The PDK used here is ASAP7 with modified .lib files: the timing, capacitance and power values were changed, while the .lef, .gds and wire RC files are unchanged. All results below are for the modified .lib, and differ from what the original PDK gives.

<file path="src/rtl/tile_collision_probe_pkg.sv">
// tile_collision_probe_pkg: shared tile-map constants, corner indices and FSM state encoding
package tile_collision_probe_pkg;
    localparam int TILE_SIZE  = 32;
    localparam int FIELD_LEFT = 144;
    localparam int FIELD_TOP  = 35;
    localparam logic [1:0] CORNER_TL = 2'd0;
    localparam logic [1:0] CORNER_TR = 2'd1;
    localparam logic [1:0] CORNER_BL = 2'd2;
    localparam logic [1:0] CORNER_BR = 2'd3;
    localparam logic [1:0] ST_IDLE  = 2'd0;
    localparam logic [1:0] ST_PROBE = 2'd1;
    localparam logic [1:0] ST_RESP  = 2'd2;
endpackage

</file>
<file path="src/rtl/tile_collision_probe_corner_addr.sv">
// tile_collision_probe_corner_addr: combinational corner coordinate with carry detect
//   x, y      : latched sprite top-left
//   idx       : corner index (TL, TR, BL, BR)
//   probe_x/y : truncated corner coordinate
//   overflow  : corner sum carried out of COORD_W bits
module tile_collision_probe_corner_addr
    import tile_collision_probe_pkg::*;
#(
    parameter int COORD_W  = 10,
    parameter int SPRITE_W = 32,
    parameter int SPRITE_H = 32
) (
    input  logic [COORD_W-1:0] x,
    input  logic [COORD_W-1:0] y,
    input  logic [1:0]         idx,
    output logic [COORD_W-1:0] probe_x,
    output logic [COORD_W-1:0] probe_y,
    output logic               overflow
);
    localparam logic [COORD_W:0] DX = (COORD_W+1)'(SPRITE_W - 1);
    localparam logic [COORD_W:0] DY = (COORD_W+1)'(SPRITE_H - 1);
    logic             w_right;
    logic             w_bottom;
    logic [COORD_W:0] w_sx;
    logic [COORD_W:0] w_sy;
    always_comb begin
        w_right  = idx == CORNER_TR || idx == CORNER_BR;
        w_bottom = idx == CORNER_BL || idx == CORNER_BR;
        w_sx     = {1'b0, x} + (w_right ? DX : '0);
        w_sy     = {1'b0, y} + (w_bottom ? DY : '0);
        probe_x  = w_sx[COORD_W-1:0];
        probe_y  = w_sy[COORD_W-1:0];
        overflow = w_sx[COORD_W] | w_sy[COORD_W];
    end
endmodule

</file>
<file path="src/rtl/tile_collision_probe.sv">
// tile_collision_probe: walks the four sprite corners through the tile collision port
//   req_valid/req_ready/req_x/req_y : candidate position handshake
//   probe_x/probe_y/probe_hit       : combinational tile-map collision lookup
//   rsp_valid/rsp_ready/rsp_hit/rsp_any : solid-corner mask result
module tile_collision_probe
    import tile_collision_probe_pkg::*;
#(
    parameter int COORD_W  = 10,
    parameter int SPRITE_W = 32,
    parameter int SPRITE_H = 32
) (
    input  logic               clk,
    input  logic               rst,
    input  logic               req_valid,
    output logic               req_ready,
    input  logic [COORD_W-1:0] req_x,
    input  logic [COORD_W-1:0] req_y,
    output logic [COORD_W-1:0] probe_x,
    output logic [COORD_W-1:0] probe_y,
    input  logic               probe_hit,
    output logic               rsp_valid,
    input  logic               rsp_ready,
    output logic [3:0]         rsp_hit,
    output logic               rsp_any
);
    logic [1:0]         r_state;
    logic [1:0]         r_idx;
    logic [COORD_W-1:0] r_x;
    logic [COORD_W-1:0] r_y;
    logic [3:0]         r_hit;
    logic [COORD_W-1:0] w_cx;
    logic [COORD_W-1:0] w_cy;
    logic               w_ovf;

    tile_collision_probe_corner_addr #(
        .COORD_W (COORD_W),
        .SPRITE_W(SPRITE_W),
        .SPRITE_H(SPRITE_H)
    ) u_corner (
        .x       (r_x),
        .y       (r_y),
        .idx     (r_idx),
        .probe_x (w_cx),
        .probe_y (w_cy),
        .overflow(w_ovf)
    );

    always_comb begin
        req_ready = r_state == ST_IDLE;
        rsp_valid = r_state == ST_RESP;
        probe_x   = r_state == ST_PROBE ? w_cx : '0;
        probe_y   = r_state == ST_PROBE ? w_cy : '0;
        rsp_hit   = r_hit;
        rsp_any   = |r_hit;
    end

    always_ff @(posedge clk or posedge rst) begin
        if (rst) begin
            r_state <= ST_IDLE;
            r_idx   <= '0;
            r_x     <= '0;
            r_y     <= '0;
            r_hit   <= '0;
        end else if (r_state == ST_IDLE) begin
            if (req_valid) begin
                r_x     <= req_x;
                r_y     <= req_y;
                r_hit   <= '0;
                r_idx   <= '0;
                r_state <= ST_PROBE;
            end
        end else if (r_state == ST_PROBE) begin
            // a corner that wrapped past the coordinate range is treated as solid
            r_hit[r_idx] <= probe_hit | w_ovf;
            r_idx        <= r_idx + 2'd1;
            if (r_idx == CORNER_BR) r_state <= ST_RESP;
        end else if (rsp_ready) begin
            r_state <= ST_IDLE;
        end
    end
endmodule

</file>
<file path="config.mk">
export PLATFORM = asap7
export DESIGN_NAME = tile_collision_probe
export DESIGN_NICKNAME = d
export VERILOG_FILES = /design/src/rtl/tile_collision_probe_pkg.sv /design/src/rtl/tile_collision_probe_corner_addr.sv /design/src/rtl/tile_collision_probe.sv
export SDC_FILE = /design/constraint.sdc
export NUM_CORES = 1
export LEC_CHECK = 0
export BC_NLDM_LIB_FILES = /design/modified/asap7sc7p5t_AO_RVT_FF_nldm_211120.lib /design/modified/asap7sc7p5t_INVBUF_RVT_FF_nldm_220122.lib /design/modified/asap7sc7p5t_OA_RVT_FF_nldm_211120.lib /design/modified/asap7sc7p5t_SIMPLE_RVT_FF_nldm_211120.lib /design/modified/asap7sc7p5t_SEQ_RVT_FF_nldm_220123.lib
export BUFFER_PORTS_ARGS = -buffer_cell BUFx2_ASAP7_75t_R
export CAP_MARGIN = 20
export CORE_MARGIN = 2
export CORE_UTILIZATION = 35
export CORNER = BC
export CTS_BUF_LIST = BUFx4_ASAP7_75t_R BUFx8_ASAP7_75t_R
export CTS_CLUSTER_SIZE = 20
export DETAILED_ROUTE_END_ITERATION = 10
export GPL_TIMING_DRIVEN = 0
export REMOVE_ABC_BUFFERS = 1
export SETUP_SLACK_MARGIN = 40.0
export SLEW_MARGIN = 10
export SYNTH_ARGS = -nofsm -noshare
export SYNTH_HDL_FRONTEND = slang
export SYNTH_SLANG_ARGS = --single-unit
</file>
<file path="constraint.sdc">
# times in ps, capacitances in fF
create_clock -name clk -period 270 [get_ports clk]
set_clock_uncertainty 5 [all_clocks]
set_input_delay 27 -clock clk [delete_from_list [all_inputs] [get_ports clk]]
set_output_delay 27 -clock clk [all_outputs]
set_load 0.5 [all_outputs]
</file>
<file path="asap7_excerpts/config.mk">
# Excerpt of asap7/config.mk
# A value set with ?= is a default, which the design's own settings replace.
export DONT_USE_CELLS          = *x1p*_ASAP7* *xp*_ASAP7*
export DONT_USE_CELLS          += SDF* ICG*
export IO_PLACER_H             ?= M4
export IO_PLACER_V             ?= M5
export PLACE_DENSITY ?= 0.60
export MIN_ROUTING_LAYER       ?= M2
export MIN_CLK_ROUTING_LAYER   ?= M4
export MAX_ROUTING_LAYER       ?= M7
</file>
<file path="asap7_excerpts/tech.lef">
# Excerpt of asap7/lef/asap7_tech_1x_201209.lef
LAYER M1
  TYPE ROUTING ;
  DIRECTION VERTICAL ;
  PITCH 0.036 ;
  WIDTH 0.018 ;
END M1
LAYER M2
  TYPE ROUTING ;
  DIRECTION HORIZONTAL ;
  WIDTH 0.018 ;
  PITCH 0.045 0.036 ;
END M2
LAYER M3
  TYPE ROUTING ;
  DIRECTION VERTICAL ;
  PITCH 0.036 ;
  WIDTH 0.018 ;
END M3
LAYER M4
  TYPE ROUTING ;
  DIRECTION HORIZONTAL ;
  PITCH 0.048 ;
  WIDTH 0.024 ;
END M4
LAYER M5
  TYPE ROUTING ;
  DIRECTION VERTICAL ;
  PITCH 0.048 ;
  WIDTH 0.024 ;
END M5
LAYER M6
  TYPE ROUTING ;
  DIRECTION HORIZONTAL ;
  PITCH 0.064 ;
  WIDTH 0.032 ;
END M6
LAYER M7
  TYPE ROUTING ;
  DIRECTION VERTICAL ;
  PITCH 0.064 ;
  WIDTH 0.032 ;
  TYPE ROUTING ;
  DIRECTION VERTICAL ;
END M7
# Excerpt of asap7/lef/asap7sc7p5t_28_R_1x_220121a.lef
SITE asap7sc7p5t
  CLASS CORE ;
  SIZE 0.054 BY 0.270 ;
END asap7sc7p5t
</file>
<file path="asap7_excerpts/setRC.tcl">
# Excerpt of asap7/setRC.tcl
# Resistance in kohm and capacitance in fF, per um of wire. Final timing uses extracted values instead.
set_layer_rc -layer M2 -resistance 4.62311E-02 -capacitance 1.84542E-01
set_layer_rc -layer M3 -resistance 3.63251E-02 -capacitance 1.53955E-01
set_layer_rc -layer M4 -resistance 2.03083E-02 -capacitance 1.89434E-01
set_layer_rc -layer M5 -resistance 1.93005E-02 -capacitance 1.71593E-01
set_layer_rc -layer M6 -resistance 1.18619E-02 -capacitance 1.76146E-01
set_layer_rc -layer M7 -resistance 1.25311E-02 -capacitance 1.47030E-01
set_wire_rc -signal -resistance 3.23151E-02 -capacitance 1.73323E-01
set_wire_rc -clock -resistance 5.13971E-02 -capacitance 1.44549E-01
</file>
<file path="asap7_excerpts/modified/cells.lib">
/* modified .lib (not the original values) */
/* An excerpt, not the whole library; the values are the modified ones that the flow read. It holds,
   for a selection of cell families, the type with the most instances after synthesis of the first
   run. It also covers part of the worst setup path after synthesis of the first run. Delay tables
   are given for some arcs of that path, cut to the rows and columns near its slews and loads. Where
   several tables fit an arc's edges, the slowest sets its delay; tables that set no delay on this
   path are left out. The other tables are samples, cut to their first index points. All files have
   the units and conditions of the first. Everything else is left out. */
/* /design/modified/asap7sc7p5t_AO_RVT_FF_nldm_211120.lib (modified) */
library (asap7sc7p5t_AO_RVT_FF_nldm_211120) {
  delay_model : table_lookup;
  capacitive_load_unit (1,ff);
  leakage_power_unit : "1pW";
  time_unit : "1ps";
  voltage_unit : "1V";
  nom_voltage : 0.77;
  lu_table_template (delay_template_7x7_x1) {
    variable_1 : input_net_transition;
    variable_2 : total_output_net_capacitance;
  }
  cell (AO21x1_ASAP7_75t_R) {
    area : 0.08748;
    leakage_power () {
      value : 166.491;
    }
    pin (Y) {
      direction : output;
      function : "(A1 * A2) + (B)";
      timing () {
        related_pin : "A1";
        timing_sense : positive_unate;
        timing_type : combinational;
        cell_rise (delay_template_7x7_x1) {
          index_1 ("5, 10");
          index_2 ("0.72, 1.44");
          values ( \
            "13.1669, 15.5959", \
            "14.1044, 16.5374" \
          );
        }
      }
    }
    pin (A1) {
      direction : input;
      capacitance : 0.582808;
    }
    pin (A2) {
      direction : input;
      capacitance : 0.596123;
    }
    pin (B) {
      direction : input;
      capacitance : 0.596395;
    }
  }
}
/* /design/modified/asap7sc7p5t_INVBUF_RVT_FF_nldm_220122.lib (modified) */
library (asap7sc7p5t_INVBUF_RVT_FF_nldm_211120) {
  lu_table_template (delay_template_7x7_x1) {
    variable_1 : input_net_transition;
    variable_2 : total_output_net_capacitance;
  }
  cell (BUFx3_ASAP7_75t_R) {
    area : 0.08748;
    leakage_power () {
      value : 275.281;
    }
    pin (Y) {
      direction : output;
      function : "A";
      timing () {
        related_pin : "A";
        timing_sense : positive_unate;
        timing_type : combinational;
        cell_fall (delay_template_7x7_x1) {
          index_1 ("5, 10, 20");
          index_2 ("2.88, 5.76, 11.52");
          values ( \
            "21.0921, 25.2482, 32.5887", \
            "23.5632, 27.7089, 35.0523", \
            "28.2764, 32.4299, 39.7929" \
          );
        }
      }
    }
    pin (A) {
      direction : input;
      capacitance : 0.665772;
    }
  }
  cell (BUFx6f_ASAP7_75t_R) {
    area : 0.1458;
    pin (Y) {
      direction : output;
      function : "A";
      timing () {
        related_pin : "A";
        timing_sense : positive_unate;
        timing_type : combinational;
        cell_rise (delay_template_7x7_x1) {
          index_1 ("5, 10, 20");
          index_2 ("5.76, 11.52");
          values ( \
            "19.7038, 24.1982", \
            "22.1013, 26.5567", \
            "26.0102, 30.4848" \
          );
        }
      }
    }
    pin (A) {
      direction : input;
      capacitance : 1.27983;
    }
  }
  cell (INVx1_ASAP7_75t_R) {
    area : 0.04374;
    leakage_power () {
      value : 40.7702;
    }
    pin (Y) {
      direction : output;
      function : "!A";
      timing () {
        related_pin : "A";
        timing_sense : negative_unate;
        timing_type : combinational;
        cell_fall (delay_template_7x7_x1) {
          index_1 ("5, 10, 20, 40");
          index_2 ("1.44, 2.88, 5.76");
          values ( \
            "6.37879, 9.72935, 16.3992", \
            "7.93671, 11.3697, 17.9746", \
            "10.1602, 14.3589, 21.2492", \
            "13.0167, 18.6943, 27.2499" \
          );
        }
      }
    }
    pin (A) {
      direction : input;
      capacitance : 0.622182;
    }
  }
}
/* /design/modified/asap7sc7p5t_OA_RVT_FF_nldm_211120.lib (modified) */
library (asap7sc7p5t_OA_RVT_FF_nldm_211120) {
  lu_table_template (delay_template_7x7_x1) {
    variable_1 : input_net_transition;
    variable_2 : total_output_net_capacitance;
  }
  power_lut_template (power_template_7x7_x1) {
    variable_1 : input_transition_time;
    variable_2 : total_output_net_capacitance;
  }
  cell (OA211x2_ASAP7_75t_R) {
    area : 0.11664;
    pin (Y) {
      direction : output;
      function : "(A1 * B * C) + (A2 * B * C)";
      timing () {
        related_pin : "C";
        timing_sense : positive_unate;
        timing_type : combinational;
        when : "(A1 * A2 * B)";
        cell_fall (delay_template_7x7_x1) {
          index_1 ("20, 40, 80");
          index_2 ("1.44, 2.88, 5.76");
          values ( \
            "42.4952, 46.3823, 52.5164", \
            "51.9312, 55.8209, 61.9374", \
            "67.9697, 72.1082, 78.4857" \
          );
        }
      }
    }
    pin (A1) {
      direction : input;
      capacitance : 0.546578;
    }
    pin (A2) {
      direction : input;
      capacitance : 0.576123;
    }
    pin (B) {
      direction : input;
      capacitance : 0.441387;
    }
    pin (C) {
      direction : input;
      capacitance : 0.451734;
    }
  }
  cell (OA21x2_ASAP7_75t_R) {
    area : 0.10206;
    leakage_power () {
      value : 194.165;
    }
    pin (Y) {
      direction : output;
      function : "(A1 * B) + (A2 * B)";
      internal_power () {
        related_pin : "B";
        when : "(!A1 * A2)";
        rise_power (power_template_7x7_x1) {
          index_1 ("5, 10, 20");
          index_2 ("1.44, 2.88, 5.76");
          values ( \
            "0.185724, 0.194319, 0.203897", \
            "0.180677, 0.188702, 0.198789", \
            "0.176609, 0.182351, 0.185889" \
          );
        }
      }
    }
    pin (A1) {
      direction : input;
      capacitance : 0.624541;
    }
    pin (A2) {
      direction : input;
      capacitance : 0.654975;
    }
    pin (B) {
      direction : input;
      capacitance : 0.642684;
    }
  }
}
/* /design/modified/asap7sc7p5t_SIMPLE_RVT_FF_nldm_211120.lib (modified) */
library (asap7sc7p5t_SIMPLE_RVT_FF_nldm_250407) {
  lu_table_template (delay_template_7x7) {
    variable_1 : input_net_transition;
    variable_2 : total_output_net_capacitance;
  }
  power_lut_template (power_template_7x7) {
    variable_1 : input_transition_time;
    variable_2 : total_output_net_capacitance;
  }
  cell (AND2x2_ASAP7_75t_R) {
    area : 0.08748;
    cell_leakage_power : 125.204;
    leakage_power () {
      value : 125.204;
    }
    pin (Y) {
      direction : output;
      function : "(A * B)";
      timing () {
        related_pin : "B";
        timing_sense : positive_unate;
        timing_type : combinational;
        cell_fall (delay_template_7x7) {
          index_1 ("10, 20");
          index_2 ("1.44, 2.88");
          values ( \
            "18.3744, 21.0216", \
            "22.1481, 24.7773" \
          );
        }
      }
    }
    pin (A) {
      direction : input;
      capacitance : 0.554216;
    }
    pin (B) {
      direction : input;
      capacitance : 0.565471;
    }
  }
  cell (NAND2x1_ASAP7_75t_R) {
    area : 0.08748;
    cell_leakage_power : 179.636;
    leakage_power () {
      value : 179.636;
    }
    pin (Y) {
      direction : output;
      function : "(!A) + (!B)";
      timing () {
        related_pin : "A";
        timing_sense : negative_unate;
        timing_type : combinational;
        cell_rise (delay_template_7x7) {
          index_1 ("5, 10");
          index_2 ("0.72, 1.44, 2.88");
          values ( \
            "8.06514, 10.1475, 14.1953", \
            "9.76974, 11.8645, 15.9399" \
          );
        }
      }
      internal_power () {
        related_pin : "B";
        rise_power (power_template_7x7) {
          index_1 ("5, 10");
          index_2 ("0.72, 1.44, 2.88");
          values ( \
            "0.269352, 0.294488, 0.317488", \
            "0.245665, 0.267473, 0.29284" \
          );
        }
      }
    }
    pin (A) {
      direction : input;
      capacitance : 0.960292;
    }
    pin (B) {
      direction : input;
      capacitance : 0.961689;
    }
  }
  cell (NOR2x1_ASAP7_75t_R) {
    area : 0.08748;
    cell_leakage_power : 103.214;
    leakage_power () {
      value : 103.214;
    }
    pin (Y) {
      direction : output;
      function : "(!A * !B)";
      timing () {
        related_pin : "A";
        timing_sense : negative_unate;
        timing_type : combinational;
        cell_rise (delay_template_7x7) {
          index_1 ("5, 10, 20");
          index_2 ("0.72, 1.44");
          values ( \
            "9.6102, 12.2858", \
            "11.3364, 14.0974", \
            "13.5603, 16.8522" \
          );
        }
      }
    }
    pin (A) {
      direction : input;
      capacitance : 1.18749;
    }
    pin (B) {
      direction : input;
      capacitance : 1.20357;
    }
  }
  cell (OR4x1_ASAP7_75t_R) {
    area : 0.10206;
    cell_leakage_power : 78.5336;
    leakage_power () {
      value : 78.5336;
    }
    pin (Y) {
      direction : output;
      function : "(A) + (B) + (C) + (D)";
      timing () {
        related_pin : "A";
        timing_sense : positive_unate;
        timing_type : combinational;
        cell_rise (delay_template_7x7) {
          index_1 ("5, 10, 20");
          index_2 ("0.72, 1.44, 2.88");
          values ( \
            "10.5726, 12.7555, 16.8495", \
            "12.0832, 14.2688, 18.3747", \
            "14.1655, 16.3947, 20.5356" \
          );
        }
      }
    }
    pin (A) {
      direction : input;
      capacitance : 0.538683;
    }
    pin (B) {
      direction : input;
      capacitance : 0.503189;
    }
    pin (C) {
      direction : input;
      capacitance : 0.502114;
    }
    pin (D) {
      direction : input;
      capacitance : 0.516963;
    }
  }
  cell (TIEHIx1_ASAP7_75t_R) {
    area : 0.04374;
    cell_leakage_power : 2.16212;
    leakage_power () {
      value : 2.16212;
    }
    pin (H) {
      direction : output;
      function : "1";
    }
  }
  cell (XNOR2x2_ASAP7_75t_R) {
    area : 0.16038;
    cell_leakage_power : 200.675;
    leakage_power () {
      value : 200.675;
    }
    pin (Y) {
      direction : output;
      function : "(A * B) + (!A * !B)";
      timing () {
        related_pin : "A";
        timing_sense : non_unate;
        timing_type : combinational;
        cell_rise (delay_template_7x7) {
          index_1 ("5, 10");
          index_2 ("1.44, 2.88, 5.76");
          values ( \
            "20.7353, 23.0027, 27.0735", \
            "21.8907, 24.1635, 28.2302" \
          );
        }
      }
    }
    pin (A) {
      direction : input;
      capacitance : 1.19046;
    }
    pin (B) {
      direction : input;
      capacitance : 1.11577;
    }
  }
}
/* /design/modified/asap7sc7p5t_SEQ_RVT_FF_nldm_220123.lib (modified) */
library (asap7sc7p5t_SEQ_RVT_FF_nldm_220123) {
  lu_table_template (delay_template_7x7) {
    variable_1 : input_net_transition;
    variable_2 : total_output_net_capacitance;
  }
  power_lut_template (passive_power_template_7x1) {
    variable_1 : input_transition_time;
  }
  cell (DFFASRHQNx1_ASAP7_75t_R) {
    area : 0.37908;
    leakage_power () {
      value : 459.517;
    }
    pin (QN) {
      direction : output;
      function : "IQN";
      timing () {
        related_pin : "CLK";
        timing_sense : non_unate;
        timing_type : rising_edge;
        cell_rise (delay_template_7x7) {
          index_1 ("5, 10, 20");
          index_2 ("0.72, 1.44");
          values ( \
            "35.4661, 38.8568", \
            "36.9206, 40.321", \
            "39.5201, 42.9208" \
          );
        }
      }
    }
    pin (CLK) {
      direction : input;
      capacitance : 0.472963;
      internal_power () {
        when : "(!D * !RESETN * !SETN * !QN)";
        rise_power (passive_power_template_7x1) {
          index_1 ("5, 10, 20");
          values ( \
            "0.217425, 0.214279, 0.211232" \
          );
        }
      }
    }
    pin (D) {
      direction : input;
      capacitance : 0.586023;
    }
    pin (RESETN) {
      direction : input;
      capacitance : 0.754734;
    }
    pin (SETN) {
      direction : input;
      capacitance : 1.09459;
    }
    ff (IQN,IQNN) {
      clear : "!SETN";
      clocked_on : "CLK";
      next_state : "!D";
      preset : "!RESETN";
    }
  }
}
</file>
The following results are with the modified .lib, not the original.
Use of the excerpt's cells after synthesis of the first run.
Cells by type: DFFASRHQNx1 (count 28, area 10.614 um^2); OA21x2 (count 28, area 2.858 um^2); NAND2x1 (count 21, area 1.837 um^2); INVx1 (count 13, area 0.569 um^2); AND2x2 (count 12, area 1.050 um^2); XNOR2x2 (count 7, area 1.123 um^2); AO21x1 (count 7, area 0.612 um^2); OR4x1 (count 5, area 0.510 um^2); NOR2x1 (count 4, area 0.350 um^2); BUFx3 (count 3, area 0.262 um^2); BUFx6f (count 2, area 0.292 um^2); OA211x2 (count 2, area 0.233 um^2); TIEHIx1 (count 1, area 0.044 um^2); other types (20) (count 45, area 5.365 um^2); all cells (count 178, area 25.719 um^2).

Worst setup path after synthesis of the first run, arc by arc. Ideal clock, no wire load.

Kind: reg-to-output. Clock arrival at the launching flip-flop: 0.0 ps.

Arcs: DFFASRHQNx1 (arc CLK->QN, transitions rise->rise, input slew 0.0 ps, fanout 1, output load 1.28 fF, cell delay 36.6 ps); BUFx6f (arc A->Y, transitions rise->rise, input slew 16.6 ps, fanout 9, output load 6.63 fF, cell delay 25.4 ps); INVx1 (arc A->Y, transitions rise->fall, input slew 15.6 ps, fanout 5, output load 2.93 fF, cell delay 13.2 ps); AND2x2 (arc B->Y, transitions fall->fall, input slew 17.5 ps, fanout 4, output load 2.19 fF, cell delay 22.6 ps); BUFx3 (arc A->Y, transitions fall->fall, input slew 10.7 ps, fanout 10, output load 6.48 fF, cell delay 29.0 ps); OA211x2 (arc C->Y, transitions fall->fall, input slew 21.3 ps, fanout 1, output load 0.50 fF, cell delay 40.6 ps).

Arrival time: 167.3 ps. Data required time: 238.0 ps. Setup slack: 70.7 ps.

The following results are with the modified .lib, not the original.
==> impl_results.md, run 1 <==
- Status: complete, but fails checks
- Failing checks: negative setup slack
- PortBufs: slightly above 50
- Final TNS setup: -41.3 ps
- CP Class: register to output pin
- XOR/XNOR Fraction of Synth Area: 6.24%
- Most common cell after layout, fill and taps aside: BUFx2
- Pwr dens: between 20000 and 30000 mW/mm²
- Sequential cell area: about 11 µm²
- Total gr overflow: 0
- Root Buffer: BUFx4
- Final WS setup: -11.2 ps
- GR Layer Usage M2: 9.93%
- Syn. warnings: 1
- Syn-to-layout area delta: 57.0%
- Core ar.: roughly 71 µm²
- Compound-Gate Fraction of Synth Area: a little over 20%
- Max Slew Vio Count: 0
- Clock sinks: 28
- Max Clk Rate: between 3 and 4 GHz
- # rows: 31
- Most frequent cells in the layout: BUFx2 (72), BUFx3 (45), OA21x2 (28), DFFASRHQNx1 (28), TIEHIx1 (28)
- Multi-input logic area: 14.5 µm²
- Clk slew on worst S/H paths: 34 ps
- Tmin final: 281 ps
- Worst hold slack: 0.871 ps
- Mapped Cells: roughly 180
- Clk Latency, worst-skew pair: 65 ps
- Vias: 2304
- Worst-Margin Slew: around 170 ps
- R2R Path Start: r_state[1]$_DFFE_PP0P_
- Post-synth cell types: 33
- M3 Use GR: 10.0%
- VDD IR max: about 6000 µV
- Die area: 158 µm²
- Adder-cell share of the synthesized area: 0%
- Fin. Hold Viols: 0
- Worst r2r path cells: 5
- Die Span Y: 12.6 µm
- Layout fillers: 417
- First-pass GRT wire length: 1.03 mm
- Antenna viol nets, final: 0
- Period utilization: 104%
- Arrival time of the worst setup path: 249 ps
- Synth Cell Area: 25.7 µm²
- Max Cap Viol: 0
- M4 Use GR: 2.33%
- Clock Path Buffers: 2
- Leakage: 44.3 nW
- Die W: 12.6 µm
- Wirelength per Cell: 1.69 µm
- Final instance area: a little over 40 µm²
- Total I/O pin count: 52
- DP HPWL: 421 µm
- Slew HR: a little under half
- Initial detailed-routing violation count: slightly above 60
- RSZ-0062 raised after global routing: true
- Reg-to-reg slack, setup: ~38 ps
- Layout net count: 357
- Largest net degree at the start of global routing: 29
- N_diodes: 0
- Data required, critical path: about 240 ps
- Crit-path max FO: 5
- CTS H-tree depth: 1
- Hold WC Path Type: input port to register
- Sequential fraction of the synthesis area: 41.3%
- Reg2reg end: r_x[7]$_DFFE_PP0P_
- FF+latch count, synth: 28
- Initial core utilization: 36.2%
- Share of cells above drive strength 1: 60.7%
- GP Congestion: 0.544
- Number of global-route vias before repair: 2116
- Hold depth: 3
- GRT Util Overall: 4.88%
- CTS tree: built
- Final setup fails: 7
- Hold endpoint: r_y[5]$_DFFE_PP0P_
- Combinational family with the most area after synthesis: simple AND/OR/NAND/NOR gates
- Area post-placement: 31.3 µm²
- Detail-routed via count per cell: 5.86
- Routed WL: approximately 670 µm
- Core Util, Final: 56.9%
- Simple-gate share of the synthesized area: 24.9%
- Initial DRT Pass Iterations: 2
- Hold Path Origin: req_y[5]
- Layer with the highest usage: M3
- Crit end category: output pin
- Number of remaining DRC errors: 0
- Startpoint Class: register
- Num CTS Buffers: 3
- Avg Cell Area, Syn: 0.144 µm²
- Pre-CTS setup slack: a little under 30 ps
stage by stage:
| step | power (mW) | std cells |
|---|---|---|
| CTS | 1.13 | 381 |
| floorplan | 0.741 | 195 |
| global placement | 0.904 | 308 |
| global route | 1.25 | 393 |
| detailed placement | 0.907 | 308 |
| finish | 1.19 | 393 |
cells by family (layout without fill, tap and decap cells):
group,count (synthesis),after routing
flip-flops,28,28
AND/OR/NAND/NOR,66,68
buffers and inverters,23,147
other,1,28
XOR/XNOR,10,10
AO/OA/AOI/OAI,50,50
Yosys cell counts:
library cell	instances	area (µm²)
OAI21x1	4	0.467
BUFx4f	1	0.117
BUFx12f	1	0.262
OR3x1	4	0.350
NAND2x1	21	1.84
BUFx6f	2	0.292
OR2x2	2	0.175
TIEHIx1	1	0.0437
AND4x1	3	0.306
AOI21x1	4	0.467
OR4x1	5	0.510
OAI22x1	1	0.146
OA211x2	2	0.233
AOI211x1	1	0.175
BUFx2	3	0.219
DFFASRHQNx1	28	10.6
AO221x1	1	0.146
XOR2x2	3	0.481
AND5x2	1	0.292
BUFx3	3	0.262
XNOR2x2	7	1.12
AO21x1	7	0.612
NOR2x1	4	0.350
AND2x2	12	1.05
OR5x1	1	0.117
AND2x4	1	0.146
AND3x1	7	0.612
NAND2x2	1	0.146
AO32x1	2	0.233
AND5x1	3	0.350
INVx1	13	0.569
NOR3x1	1	0.160
OA21x2	28	2.86
worst max-delay path by stage:
| stage | slack [ps] | to | cells after the start | startpoint |
|---|---|---|---|---|
| floorplan | 59 | rsp_hit[1]$_DFFE_PP0P_ | 4 | r_state[0]$_DFFE_PP0P_ |
| global placement | 28 | probe_x[8] | 4 | r_state[0]$_DFFE_PP0P_ |
| detailed placement | 29 | probe_x[8] | 4 | r_state[0]$_DFFE_PP0P_ |
| CTS | -13 | probe_x[8] | 5 | r_x[0]$_DFFE_PP0P_ |
| global route | -18 | probe_x[8] | 5 | r_x[3]$_DFFE_PP0P_ |
| finish | -11 | probe_x[7] | 5 | r_x[4]$_DFFE_PP0P_ |
final cells by class:
cell class,count,area share (%)
well taps,62,4.48
clock buffers,4,1.19
repair buffers,130,27.4
flip-flops and latches,28,26.3
multi-input cells,128,36.0
tie cells,28,3.03
inverters,13,1.63
flip-flops by register name (all words and copies together), names as in the netlist:
name and cells:
r_idx 2, r_state 2, r_x 10, r_y 10, rsp_hit 4
worst max-delay path: stages (launching register included):
cell	delay [ps]
DFFASRHQNx1	48
AND5x2	35
OR4x1	38
XOR2x2	27
AND2x2	16
BUFx3	18
routing by layer:
| layer | part of all wire [%] | vias up | wire, µm |
|---|---|---|---|
| M3 | 49 | 135 | 327 |
| M7 | 0 | - | 0 |
| M2 | 37 | 1242 | 243 |
| M5 | 3.6 | 0 | 24 |
| M6 | 0 | 0 | 0 |
| M4 | 10 | 35 | 68 |
| M1 | - | 892 | - |
where the power goes:
| group | total (mW) | leakage (nW) | internal [mW] | switching (mW) |
|---|---|---|---|---|
| Clock | 0.0767 | 0.803 | 0.0301 | 0.0466 |
| Combinational | 0.867 | 35.4 | 0.495 | 0.372 |
| Sequential | 0.249 | 8.15 | 0.176 | 0.0734 |
| Total | 1.19 | 44.3 | 0.701 | 0.492 |
timing repair:
| action | 4_1_cts | 5_1_grt |
|---|---|---|
| pin swaps | 17 | 12 |
| gates cloned | 1 | 1 |
| hold buffers | 39 | 2 |
| endpoints found under the hold margin | 25 | 2 |
| setup endpoints to repair | 22 | 22 |
| setup buffers | 29 | 9 |
| gates resized for setup | 30 | 22 |
(Power assumes the default switching activity.)
==> inputs of run 2 (changes only) <==
Settings changed: CORE_ASPECT_RATIO set to 1.2, SYNTH_HIERARCHICAL set to 1, SYNTH_MINIMUM_KEEP_SIZE set to 0.
The following results are with the modified .lib, not the original.
==> impl_results.md, run 2 <==
- Worst-Margin Slew: about 170 ps
- Final TNS setup: -107 ps
- Post-synth cell types: 29
- Total gr overflow: 0
- Layout net count: ~360
- Crit path buf inv count: 2
- Sequential Power Share: around 18%
- Clk Latency, worst-skew pair: 65 ps
- RSZ-0062 raised after global routing: true
- Worst hold slack: 0.577 ps
- Crit end category: output pin
- Final WS setup: -15.4 ps
- N_diodes: 0
- Fraction of registers with async set/reset: 100%
- Syn-to-layout area delta: 46.6%
- Sequential fraction of the synthesis area: 39.3%
- Crit-path max FO: 5
- Total power: 1.21 mW
- Area post-placement: between 30 and 40 µm²
- Data required, critical path: 238 ps
- First-pass GRT wire length: 1.11 mm
- Synth Cell Area: around 27 µm²
- Family with the most delay on the worst path: simple AND/OR/NAND/NOR gates
- WP depth: 6
- Final setup fails: 10
- Initial core utilization: a little over a third
- Dominant synthesized flop cell: DFFASRHQNx1
- Hold depth: 3
- Worst r2r path cells: 6
- Clock Path Buffers: 2
- FF+latch count, synth: 28
- Adder-cell share of the synthesized area: 0%
- Fin. Hold Viols: 0
- Die area: around 160 µm²
- Clk slew on worst S/H paths: 35 ps
- Crit-path cells: INVx2 -> OR5x2 -> AND3x1 -> XOR2x2 -> AND3x1 -> BUFx3
- CTS H-tree depth: 1
- CP Class: register to output pin
- Main area contributors after synthesis: DFFASRHQNx1 (39%), OA21x2 (8.7%), AO21x1 (7.4%)
- DP HPWL: 447 µm
- Initial detailed-routing violation count: 49
- Total I/O pin count: 52
- Arrival time of the worst setup path: 253 ps
- Failing checks: negative setup slack
- Slowest Stage Delay on Critical Path: 48 ps
- Syn. warnings: 33
- Status: complete, but fails checks
- Die W: 12.0 µm
- Antenna viol nets, final: 0
- Number of remaining DRC errors: 0
- Cell internal pwr: roughly 700 µW
- Leakage: 41.7 nW
- Period utilization: 106%
- Critical-path top delay cell: OR5x2
- Number of global-route vias before repair: 2278
- Simple-gate share of the synthesized area: 19.6%
- Core ar.: 75.0 µm²
- Vias: 2322
- Mapped Cells: a little over 200
- Max Clk Rate: 3.50 GHz
- # rows: 35
- Tmin final: 285 ps
- Logic pwr share: 76.2%
- Count leader, synth: INVx1
- XOR/XNOR Fraction of Synth Area: 10.8%
- Most common cell after layout, fill and taps aside: BUFx2
- Max Slew Vio Count: 0
- Root Buffer: BUFx4
- Net Switching: 504 µW
- Combinational family with the most area after synthesis: compound AO/OA/AOI/OAI gates
- Initial DRT Pass Iterations: 4
- Slew HR: 46.9%
- Num CTS Buffers: 3
- Pre-CTS setup slack: roughly 18 ps
- Hold WC Path Type: input port to register
- Final instance area: 39.6 µm²
- Yosys top cell by area: DFFASRHQNx1
- Share of cells above drive strength 1: between 50% and 60%
- Most frequent cells in the layout: BUFx2 (71), BUFx3 (30), DFFASRHQNx1 (28), TIEHIx1 (28)
- Clock power frac: 5.8%
- Compound-Gate Fraction of Synth Area: between 20% and 30%
- Top cell type's share of synthesized area: 39.3%
- GRT Util Overall: 5.16%
- Clock sinks: 28
- Startpoint Class: register
- Largest net degree at the start of global routing: 29
- Routed WL: 683 µm
- Pwr dens: 30500 mW/mm²
- Detail-routed via count per cell: approximately 5.7
- Die Span Y: 13.6 µm
- Cell repeated most along the worst path: AND3x1
- Wirelength per Cell: roughly 1.7 µm
- Sw Share: 41.8%
- Post-synth top cells: INVx1 (32), DFFASRHQNx1 (28), AO21x1 (23), OA21x2 (23), AND3x1 (22)
- PortBufs: 51
- CTS tree: built
- VDD IR max: 5660 µV
- Max Cap Viol: 0
- GP Congestion: around 0.56
- Avg Cell Area, Syn: 0.134 µm²
-- run 2: cell types whose count changed after synthesis, moves of 5 or more --
cell	delta
AND2x2	-7
AND3x1	+15
AO21x1	+16
INVx1	+19
NAND2x1	-12
OA21x2	-5
-- run 2: power by group through the flow --
stage          logic (mW)  clock network (mW)  registers (mW)
4_1_cts             0.895              0.0703           0.217
3_5_place_dp        0.755                   0           0.234
2_1_floorplan       0.590                   0           0.226
3_3_place_gp        0.750                   0           0.234
6_report            0.920              0.0703           0.216
5_1_grt             0.975              0.0746           0.221
-- run 2: per-layer routing --
layer,vias up,wire length (µm),part of all wire [%],global-route usage (%)
M1,921,-,-,-
M2,1255,239,35,9.91
M3,114,350,51,11.1
M4,32,52,7.6,1.69
M5,0,41,6.0,2.35
M6,0,0,0,0
M7,-,0,0,0
-- run 2: final cells by class --
class / instances / area (µm²)
Timing Repair Buffer: 115 / 9.84
Tap cell: 70 / 2.04
Clock buffer: 3 / 0.306
Fill cell: 451 / 35.4
Tie cell: 28 / 1.22
Clock inverter: 1 / 0.0729
Sequential cell: 28 / 10.6
Inverter: 32 / 1.66
Multi-Input combinational cell: 130 / 13.9
-- run 2: kinds of logic (layout without fill, tap and decap cells) --
kind of cell / Yosys count / in the layout
AOI/OAI and AO/OA: 56 / 56
and+or+nand+nor: 56 / 56
buffers and inverters: 43 / 151
DFF: 28 / 28
xor gates and xnor gates: 18 / 18
other: 1 / 28
-- run 2: worst paths after layout --
kind / startpoint / slack (ps) / endpoint
hold reg to reg: r_state[0]$_DFFE_PP0P_ / 41 / r_state[0]$_DFFE_PP0P_
hold / removal: req_x[8] / 0.6 / r_x[8]$_DFFE_PP0P_
min in group asynchronous: rst / 5 / r_y[1]$_DFFE_PP0P_
max in group asynchronous: rst / 231 / r_x[9]$_DFFE_PP0P_
setup / recovery: r_y[2]$_DFFE_PP0P_ / -15 / probe_y[6]
setup reg to reg: r_x[1]$_DFFE_PP0P_ / 55 / rsp_hit[3]$_DFFE_PP0P_
-- run 2: worst reg2reg max path, stage delays in order (launching register included) --
cell         delay [ps]
DFFASRHQNx1          45
INVx2                 8
OR5x1                48
AND3x2               28
AO22x2               22
OA21x2               26
AO33x2               33
-- run 2: per-stage QoR --
stage                     util, %  instances
after floorplan                 -        218
after global placement       43.8        339
after detailed placement     43.8        339
after CTS                    51.8        403
after global routing         52.8        407
final                        52.8        407
-- run 2: what timing repair did --
item,in CTS,in global routing
pin swaps,17,12
setup endpoints to repair,47,21
gates resized for setup,45,13
hold endpoints to repair,24,0
setup buffers,19,4
gates cloned,0,0
hold buffers,41,0
==> inputs of run 3 (changes only) <==
Settings changed: HOLD_SLACK_MARGIN set to 2.0.
The following results are with the modified .lib, not the original.
==> impl_results.md, run 3 (synthesis results as in run 2) <==
- Crit-path cells: INVx2 -> OR5x2 -> AND3x1 -> XOR2x2 -> AND3x1 -> BUFx3
- Sequential Power Share: 17.9%
- Slowest Stage Delay on Critical Path: 48 ps
- Cell repeated most along the worst path: AND3x1
- Area post-placement: ~33 µm²
- Layer with the highest usage: M3
- Antenna viol nets, final: 0
- Worst-Margin Slew: 167 ps
- Leakage: 41.9 nW
- Crit-path max FO: 5
- Final instance area: between 30 and 40 µm²
- Final WS setup: -14.3 ps
- Detail-routed via count per cell: 5.66
- Most frequent cells in the layout: BUFx2 (73), BUFx3 (30), DFFASRHQNx1 (28), TIEHIx1 (28)
- Total I/O pin count: 52
- RSZ-0062 raised after global routing: true
- M4 Use GR: 1.69%
- Hold WC Path Type: input port to asynchronous set/reset pin
- Crit end category: output pin
- Core Util, Final: 53.0%
- GRT Util Overall: a little over 5%
- Total gr overflow: 0
- Slew HR: roughly 48%
- M3 Use GR: 11.2%
- Logic pwr share: 76.3%
- Num CTS Buffers: 3
- Tmin final: approximately 280 ps
- CTS H-tree depth: 1
- Initial DRT Pass Iterations: 4
- # rows: 35
- Die W: 12.0 µm
- DP HPWL: 447 µm
- Layout net count: 365
- Core ar.: 75.0 µm²
- CP Class: register to output pin
- GR Layer Usage M2: 9.91%
- Share of cells above drive strength 1: a little under three fifths
- Placed Instances: 339
- Vias: 2314
- Die area: 164 µm²
- VDD IR max: 5420 µV
- Syn-to-layout area delta: 47.2%
- Largest net degree at the start of global routing: 29
- Data required, critical path: 238 ps
- Initial detailed-routing violation count: 46
- Period utilization: 105%
- Most common cell after layout, fill and taps aside: BUFx2
- Arrival time of the worst setup path: 252 ps
- Clk Latency, worst-skew pair: 65 ps
- Number of remaining DRC errors: 0
- Initial core utilization: a little over a third
- Fin. Hold Viols: 0
- Startpoint Class: register
- Clock sinks: 28
- GP Congestion: approximately 0.56
- Die Span Y: 13.6 µm
- N_diodes: 0
- Max Slew Vio Count: 0
- Pwr dens: 30300 mW/mm²
- Root Buffer: BUFx4
- Total power: 1.21 mW
- Pre-CTS setup slack: between 15 and 20 ps
- Wirelength per Cell: 1.67 µm
- Status: complete, but fails checks
- Clock Path Buffers: 2
- Cell internal pwr: between 700 and 800 µW
- CTS tree: built
- Clock power frac: 5.8%
- First-pass GRT wire length: roughly 1.1 mm
- Max Clk Rate: 3.52 GHz
- Final setup fails: 10
- Failing checks: negative setup slack
- Routed WL: 682 µm
- Sw Share: 41.7%
- Critical-path top delay cell: OR5x2
- Clk slew on worst S/H paths: 34 ps
- Max Cap Viol: 0
- Number of global-route vias before repair: between 2000 and 2500
- Net Switching: 504 µW
- Final Non-Filler Cells: 409
- PortBufs: 51
## run 3: cell count changes in the layout (fill, tap and decap cells not counted), sizes merged
| cell | previous run | this run |
|---|---|---|
| BUF | 118 | 120 |
## run 3: layer usage
layer	up-vias	wire, µm
M1	925	-
M2	1233	241
M3	120	349
M4	34	50
M5	2	41
M6	0	0
M7	-	0
## run 3: power by group through the flow
stage / clock network [mW] / registers, mW / logic (mW)
6_report: 0.0696 / 0.216 / 0.920
5_1_grt: 0.0746 / 0.221 / 0.976
4_1_cts: 0.0703 / 0.217 / 0.896
3_5_place_dp: 0 / 0.234 / 0.755
2_1_floorplan: 0 / 0.226 / 0.590
3_3_place_gp: 0 / 0.234 / 0.750
## run 3: cell type report
| class | instances | area (µm²) |
|---|---|---|
| sequential | 28 | 10.6 |
| clock inverter | 1 | 0.0729 |
| multi-input combinational | 130 | 13.9 |
| tie | 28 | 1.22 |
| clock buffer | 3 | 0.306 |
| tap | 70 | 2.04 |
| fill | 451 | 35.3 |
| timing repair buffer | 117 | 9.99 |
| inverter | 32 | 1.66 |
## run 3: worst max-delay path: cells and delay by family (launching register included)
family	cells	cell delay (ps)
simple gates	3	91
xor+xnor	1	24
flops	1	45
buf+inv	2	27
## run 3: metrics by stage
stage          TNS (ps)  hold slack (ps)
2_1_floorplan         0             19.7
3_3_place_gp          0             40.3
3_5_place_dp          0             40.4
4_1_cts            -110             5.03
5_1_grt            -201             5.45
6_report          -98.0             4.26
## run 3: final timing paths
path	slack, ps	cells after the start	start	endpoint
max in group asynchronous	232	2	rst	r_state[0]$_DFFE_PP0P_
min in group clk	6	4	rsp_ready	r_state[1]$_DFFE_PP0P_
worst min register to register	41	1	r_state[0]$_DFFE_PP0P_	r_state[0]$_DFFE_PP0P_
worst max-delay path	-14	6	r_y[2]$_DFFE_PP0P_	probe_y[6]
worst max register to register	57	6	r_x[1]$_DFFE_PP0P_	rsp_hit[3]$_DFFE_PP0P_
worst min-delay path	4	2	rst	r_x[0]$_DFFE_PP0P_
## run 3: repair_timing
| action | CTS | global route |
|---|---|---|
| gates resized for setup | 45 | 13 |
| setup buffers | 19 | 4 |
| endpoints found under the setup margin | 47 | 21 |
| pin swaps | 17 | 12 |
| hold buffers | 43 | 0 |
| hold endpoints to repair | 25 | 0 |
